`config.mk`:
```
export PLATFORM = ihp-sg13g2
export DESIGN_NAME = branch_hazard_ctrl
export DESIGN_NICKNAME = d
export VERILOG_FILES = /design/src/rtl/branch_hazard_ctrl_pkg.sv /design/src/rtl/hazard_stall_calc.sv /design/src/rtl/branch_hazard_ctrl.sv
export SDC_FILE = /design/constraint.sdc
export NUM_CORES = 1
export LEC_CHECK = 0
export ABC_AREA = 1
export BUFFER_PORTS_ARGS = -buffer_cell sg13g2_buf_2
export CAP_MARGIN = 20
export CORE_MARGIN = 30
export CORE_UTILIZATION = 55
export CTS_BUF_LIST = sg13g2_buf_4
export CTS_CLUSTER_SIZE = 4
export DETAILED_ROUTE_END_ITERATION = 10
export GPL_ROUTABILITY_DRIVEN = 0
export GPL_TIMING_DRIVEN = 0
export PLACE_DENSITY = 0.83
export RECOVER_POWER = 25
export SETUP_SLACK_MARGIN = 0.2
export SLEW_MARGIN = 20
export SYNTH_ARGS = -nofsm -noshare
export SYNTH_HDL_FRONTEND = slang
export SYNTH_SLANG_ARGS = --single-unit
```
`constraint.sdc`:
```
create_clock -name clk -period 5 [get_ports clk]
set_clock_uncertainty 0.2 [all_clocks]
set_input_delay 1 -clock clk [delete_from_list [all_inputs] [get_ports clk]]
set_output_delay 1 -clock clk [all_outputs]
set_load 0.02 [all_outputs]
```
`src/rtl/branch_hazard_ctrl_pkg.sv`:
```
// Shared pipeline definitions for ID-stage branch hazard control.
package branch_hazard_ctrl_pkg;

  localparam int unsigned REG_AW = 5;

  // Writes to register 0 are discarded, so it never creates a dependency.
  localparam logic [REG_AW-1:0] ZERO_REG = '0;

  typedef enum logic {
    ST_IDLE  = 1'b0,
    ST_STALL = 1'b1
  } state_e;

endpackage

```
`src/rtl/hazard_stall_calc.sv`:
```
// Combinational stall-length calculator: how many cycles the ID instruction
// must wait before its operands (or the branch comparator's) are usable.
module hazard_stall_calc
  import branch_hazard_ctrl_pkg::*;
(
  input  logic              id_branch_i,
  input  logic              id_use_rs_i,
  input  logic              id_use_rt_i,
  input  logic [REG_AW-1:0] id_rs_i,
  input  logic [REG_AW-1:0] id_rt_i,
  input  logic              ex_wr_en_i,
  input  logic              ex_load_i,
  input  logic [REG_AW-1:0] ex_rd_i,
  input  logic              mem_wr_en_i,
  input  logic              mem_load_i,
  input  logic [REG_AW-1:0] mem_rd_i,
  output logic [1:0]        stall_n_o
);

  logic ex_rs_hit, ex_rt_hit, mem_rs_hit, mem_rt_hit;
  logic ex_hit, mem_hit;

  assign ex_rs_hit  = id_use_rs_i & (id_rs_i == ex_rd_i) & (ex_rd_i != ZERO_REG) & ex_wr_en_i;
  assign ex_rt_hit  = id_use_rt_i & (id_rt_i == ex_rd_i) & (ex_rd_i != ZERO_REG) & ex_wr_en_i;
  assign mem_rs_hit = id_use_rs_i & (id_rs_i == mem_rd_i) & (mem_rd_i != ZERO_REG) & mem_wr_en_i;
  assign mem_rt_hit = id_use_rt_i & (id_rt_i == mem_rd_i) & (mem_rd_i != ZERO_REG) & mem_wr_en_i;

  assign ex_hit  = ex_rs_hit | ex_rt_hit;
  assign mem_hit = mem_rs_hit | mem_rt_hit;

  // Any EX hit on a branch costs at least as much as a MEM hit, so EX wins the max.
  always_comb begin
    stall_n_o = 2'd0;
    if (id_branch_i) begin
      if (ex_hit) begin
        stall_n_o = ex_load_i ? 2'd2 : 2'd1;
      end else if (mem_hit && mem_load_i) begin
        stall_n_o = 2'd1;
      end
    end else if (ex_hit && ex_load_i) begin
      stall_n_o = 2'd1;
    end
  end

endmodule

```
`src/rtl/branch_hazard_ctrl.sv`:
```
// ID-stage branch hazard controller: stalls PC/IF-ID with an ID/EX bubble for
// the required cycles, then turns a taken branch into a one-cycle IF/ID flush.
module branch_hazard_ctrl
  import branch_hazard_ctrl_pkg::*;
#(
  parameter int unsigned CNT_W = 16
) (
  input  logic              clk,
  input  logic              rst,
  input  logic              id_branch_i,
  input  logic              id_use_rs_i,
  input  logic              id_use_rt_i,
  input  logic [REG_AW-1:0] id_rs_i,
  input  logic [REG_AW-1:0] id_rt_i,
  input  logic              ex_wr_en_i,
  input  logic              ex_load_i,
  input  logic [REG_AW-1:0] ex_rd_i,
  input  logic              mem_wr_en_i,
  input  logic              mem_load_i,
  input  logic [REG_AW-1:0] mem_rd_i,
  input  logic              flush_ctrl_i,
  output logic              pc_stall_o,
  output logic              ifid_stall_o,
  output logic              idex_bubble_o,
  output logic              ifid_flush_o,
  output logic [CNT_W-1:0]  stall_cnt_o,
  output logic [CNT_W-1:0]  flush_cnt_o
);

  localparam logic [CNT_W-1:0] CntMax = '1;
  localparam logic [CNT_W-1:0] CntOne = CNT_W'(1);

  state_e           state_q, state_d;
  logic [1:0]       remain_q, remain_d;
  logic [1:0]       stall_n;
  logic             stall_now;
  logic [CNT_W-1:0] stall_cnt_q, stall_cnt_d;
  logic [CNT_W-1:0] flush_cnt_q, flush_cnt_d;

  hazard_stall_calc u_calc (
    .id_branch_i (id_branch_i),
    .id_use_rs_i (id_use_rs_i),
    .id_use_rt_i (id_use_rt_i),
    .id_rs_i     (id_rs_i),
    .id_rt_i     (id_rt_i),
    .ex_wr_en_i  (ex_wr_en_i),
    .ex_load_i   (ex_load_i),
    .ex_rd_i     (ex_rd_i),
    .mem_wr_en_i (mem_wr_en_i),
    .mem_load_i  (mem_load_i),
    .mem_rd_i    (mem_rd_i),
    .stall_n_o   (stall_n)
  );

  // Next-state and control outputs; the comparator result is trusted only when
  // no stall is running or being raised this cycle.
  always_comb begin
    state_d      = state_q;
    remain_d     = remain_q;
    stall_now    = 1'b0;
    ifid_flush_o = 1'b0;
    unique case (state_q)
      ST_IDLE: begin
        if (stall_n != 2'd0) begin
          stall_now = 1'b1;
          remain_d  = stall_n - 2'd1;
          state_d   = (stall_n > 2'd1) ? ST_STALL : ST_IDLE;
        end else begin
          ifid_flush_o = id_branch_i & flush_ctrl_i;
        end
      end
      ST_STALL: begin
        stall_now = 1'b1;
        remain_d  = remain_q - 2'd1;
        if (remain_q == 2'd1) begin
          state_d = ST_IDLE;
        end
      end
    endcase
    if (rst) begin
      stall_now    = 1'b0;
      ifid_flush_o = 1'b0;
    end
    pc_stall_o    = stall_now;
    ifid_stall_o  = stall_now;
    idex_bubble_o = stall_now;
  end

  // Saturating event counters.
  always_comb begin
    stall_cnt_d = stall_cnt_q;
    flush_cnt_d = flush_cnt_q;
    if (stall_now && (stall_cnt_q != CntMax)) begin
      stall_cnt_d = stall_cnt_q + CntOne;
    end
    if (ifid_flush_o && (flush_cnt_q != CntMax)) begin
      flush_cnt_d = flush_cnt_q + CntOne;
    end
  end

  // State and counter registers with synchronous reset.
  always_ff @(posedge clk) begin
    if (rst) begin
      state_q     <= ST_IDLE;
      remain_q    <= 2'd0;
      stall_cnt_q <= '0;
      flush_cnt_q <= '0;
    end else begin
      state_q     <= state_d;
      remain_q    <= remain_d;
      stall_cnt_q <= stall_cnt_d;
      flush_cnt_q <= flush_cnt_d;
    end
  end

  assign stall_cnt_o = stall_cnt_q;
  assign flush_cnt_o = flush_cnt_q;

endmodule

```
==> results.sh <==
export IMPL_status="finished clean"
export IMPL_synth_main_ff_cell="dfrbpq_1"
export IMPL_detail_route_antenna_nets=0
export IMPL_post_synth_top_count_cell="nand2_1"
export IMPL_setup_violations=0
export IMPL_portBuffers=64
export IMPL_slew_viol_final=0
export IMPL_grt_pass1_wl_mm=14.31
export IMPL_drive_above_1_share_pct=16.90
export IMPL_wl_metal4_um=224
export IMPL_metal2_length_mm=5.246
export IMPL_worstSkewPairLatency_ns=0.22
export IMPL_core_area_sq_mm=0.007185
export IMPL_ir_drop_mv=0.7849
export IMPL_r2r_setup_slack_ns=2.64
export IMPL_period_needed_ns=3.553
export IMPL_synth_top_area_share_pct=41.38
export IMPL_first_iter_violations=91
export IMPL_slew_headroom_pct=90.31
export IMPL_grt_pass1_vias=2327
export IMPL_htree_levels=3
export IMPL_switching_share_pct=16.58
export IMPL_synthTopCellsByCount="nand2_1 (65), nor2_1 (37), dfrbpq_1 (35), inv_1 (35), nand3_1 (29)"
export IMPL_setup_worst_path_start_class="primary input"
export IMPL_power_density_mw_per_mm2=108.2
export IMPL_end_kind="primary output"
export IMPL_grt_overflow_total=0
export IMPL_cts_root_buf="buf_4"
export IMPL_dr_total_vias=2242
export IMPL_wl_metal3_mm=3.764
export IMPL_die_h_um=146.8
export IMPL_hpwl_mm=7.718
export IMPL_taps=0
export IMPL_fin_tns_setup_ns=0
export IMPL_comb_power_share_pct=7.3
export IMPL_synth_area_sq_mm=0.004144
export IMPL_yosysSeqAreaShare_pct=41.38
export IMPL_p_seq_share_pct=68.3
export IMPL_arrival_ns=2.35
export IMPL_synthCells=311
export IMPL_drcViolationCount=0
export IMPL_p_clk_share_pct=24.5
export IMPL_dp_cells=418
export IMPL_top_layer="Metal4"
export IMPL_multiInputGateArea_sq_mm=0.002094
export IMPL_clock_sinks=35
export IMPL_fanout_violations=0
export IMPL_syn_area_per_cell_sq_um=13.33
export IMPL_stdcell_count=432
export IMPL_cp_max_fo=8
export IMPL_synth_cell_type_count=26
export IMPL_ys_seq_elements=35
export IMPL_initial_utilization_pct=57.68
export IMPL_leakage_nw=142.4
export IMPL_yosysWarnings=1
export IMPL_maxCapViolCount=0
export IMPL_hold_class="reg2reg"
export IMPL_route_detailed_wl_per_inst_um=21.38
export IMPL_antenna_found_initial=0
export IMPL_track_usage_pct=5.920
export IMPL_hold_viol=0
export IMPL_cts_tree="done"
export IMPL_cts_buffers=9
export IMPL_die_w_um=146.8
export IMPL_antenna_cells=0
export IMPL_syn_to_final_growth_pct=24.61
export IMPL_critPathKind="in2out"
export IMPL_clk_path_buf_depth=2
export IMPL_regArea_sq_mm=0.001715
export IMPL_period_share_pct=71.05
export IMPL_post_cts_setup_buffer_count=0
export IMPL_io_pins=66
export IMPL_crit_required_ns=3.80
export IMPL_dieArea_sq_mm=0.02155
export IMPL_synth_area_leaders="dfrbpq_1 (41%), nand2_1 (11%), nor2_1 (6.5%)"
export IMPL_drt_first_pass_iters=4
export IMPL_p_int_w=0.0004658
export IMPL_vias_per_cell=5.190
export IMPL_synth_top_cell_by_area="dfrbpq_1"
export IMPL_num_rows=22
export IMPL_nNetsFinal=459
export IMPL_clk_pin_slew_ns=0.04
export IMPL_fill_cells=379
export IMPL_totalWireLength_mm=9.235
export IMPL_power_switching_w=0.00009262
export IMPL_worst_slew_pin_slew_ns=0.2431
export IMPL_rsz0062_at_grt="false"
export IMPL_fmax_mhz=281.5
export IMPL_grt_max_degree=9
export IMPL_ctsHoldBuffers=0
export IMPL_cts_resized=0
==> per-stage QoR <==
step	utilization, %	power (W)	hold slack, ns	worst slack (ns)	instance area (sq um)
after global placement	69.19	0.0004239	0.08456	1.562	4971
after CTS	72.30	0.0005617	0.1057	1.426	5195
final	71.87	0.0005586	0.1051	1.447	5164
after detailed placement	70.10	0.0004260	0.09484	1.426	5037
after global routing	71.87	0.0005764	0.1332	1.264	5164
after floorplan	-	0.0004078	0.07709	1.891	4391
==> final timing paths <==
kind,from,endpoint,cells past startpoint
min reg2reg,remain_q[1],remain_q[1],2
min,remain_q[1],remain_q[1],2
max,ex_rd_i[4],pc_stall_o,14
max reg2reg,flush_cnt_o[0],flush_cnt_o[5],14
==> state kept, by name (all words and copies together), names as in the netlist <==
signal and cells:
flush_cnt_o 16, state_q 1, remain_q 2, stall_cnt_o 16
==> power groups by stage <==
stage | logic (W) | clock network, W | registers, W
5_1_grt | 0.0000451 | 0.000150 | 0.000381
6_report | 0.0000407 | 0.000137 | 0.000381
2_1_floorplan | 0.0000214 | 0 | 0.000386
3_3_place_gp | 0.0000381 | 0 | 0.000386
4_1_cts | 0.0000403 | 0.000140 | 0.000381
3_5_place_dp | 0.0000401 | 0 | 0.000386
==> area by class of cell <==
class                      instances  area share [%]
inverter                          37           4.041
sequential                        35           33.20
buffer                            11           2.319
timing repair buffer              73           11.91
tie                               35           4.919
clock inverter                     5          0.5271
clock buffer                       9           2.530
multi-input combinational        227           40.55
==> placed cells by master (no fill, tap or decap), drive strengths merged <==
master,synthesis,layout
a21oi,27,27
tiehi,1,35
nand2,69,69
a22oi,1,1
nor2,37,37
inv,37,42
and2,1,1
nor2b,6,6
xnor2,13,13
a21o,1,1
xor2,15,15
o21ai,4,4
nor4,1,1
nand4,5,5
nand2b,3,3
dfrbpq,35,35
buf,11,93
nor3,15,15
nand3,29,29
==> per-layer routing <==
metal	global-route usage (%)	up-vias
Metal5	0	-
Metal2	15.25	977
Metal3	9.022	42
Metal4	0.1254	0
Metal1	-	1223
==> worst max-delay path: stages <==
cell and delay [ns]:
buf_2 0.08, xor2_1 0.11, nor3_1 0.12, nand2_1 0.07, nand2_1 0.04, nand2_1 0.08, nor2b_1 0.13, nor2_1 0.06
nand2_1 0.07, nand2_2 0.14, inv_2 0.07, buf_1 0.18, buf_1 0.11, buf_2 0.10
==> logic make-up (layout without fill, tap and decap cells) <==
group | count (synthesis) | in the layout | share of synthesized area, %
AND/OR/NAND/NOR | 166 | 166 | 33.36
buffers and inverters | 48 | 135 | 7.925
flip-flops | 35 | 35 | 41.38
AO/OA/AOI/OAI | 33 | 33 | 7.355
XOR/XNOR | 28 | 28 | 9.807
other | 1 | 35 | 0.1751
Power figures use the tool's default switching activity.
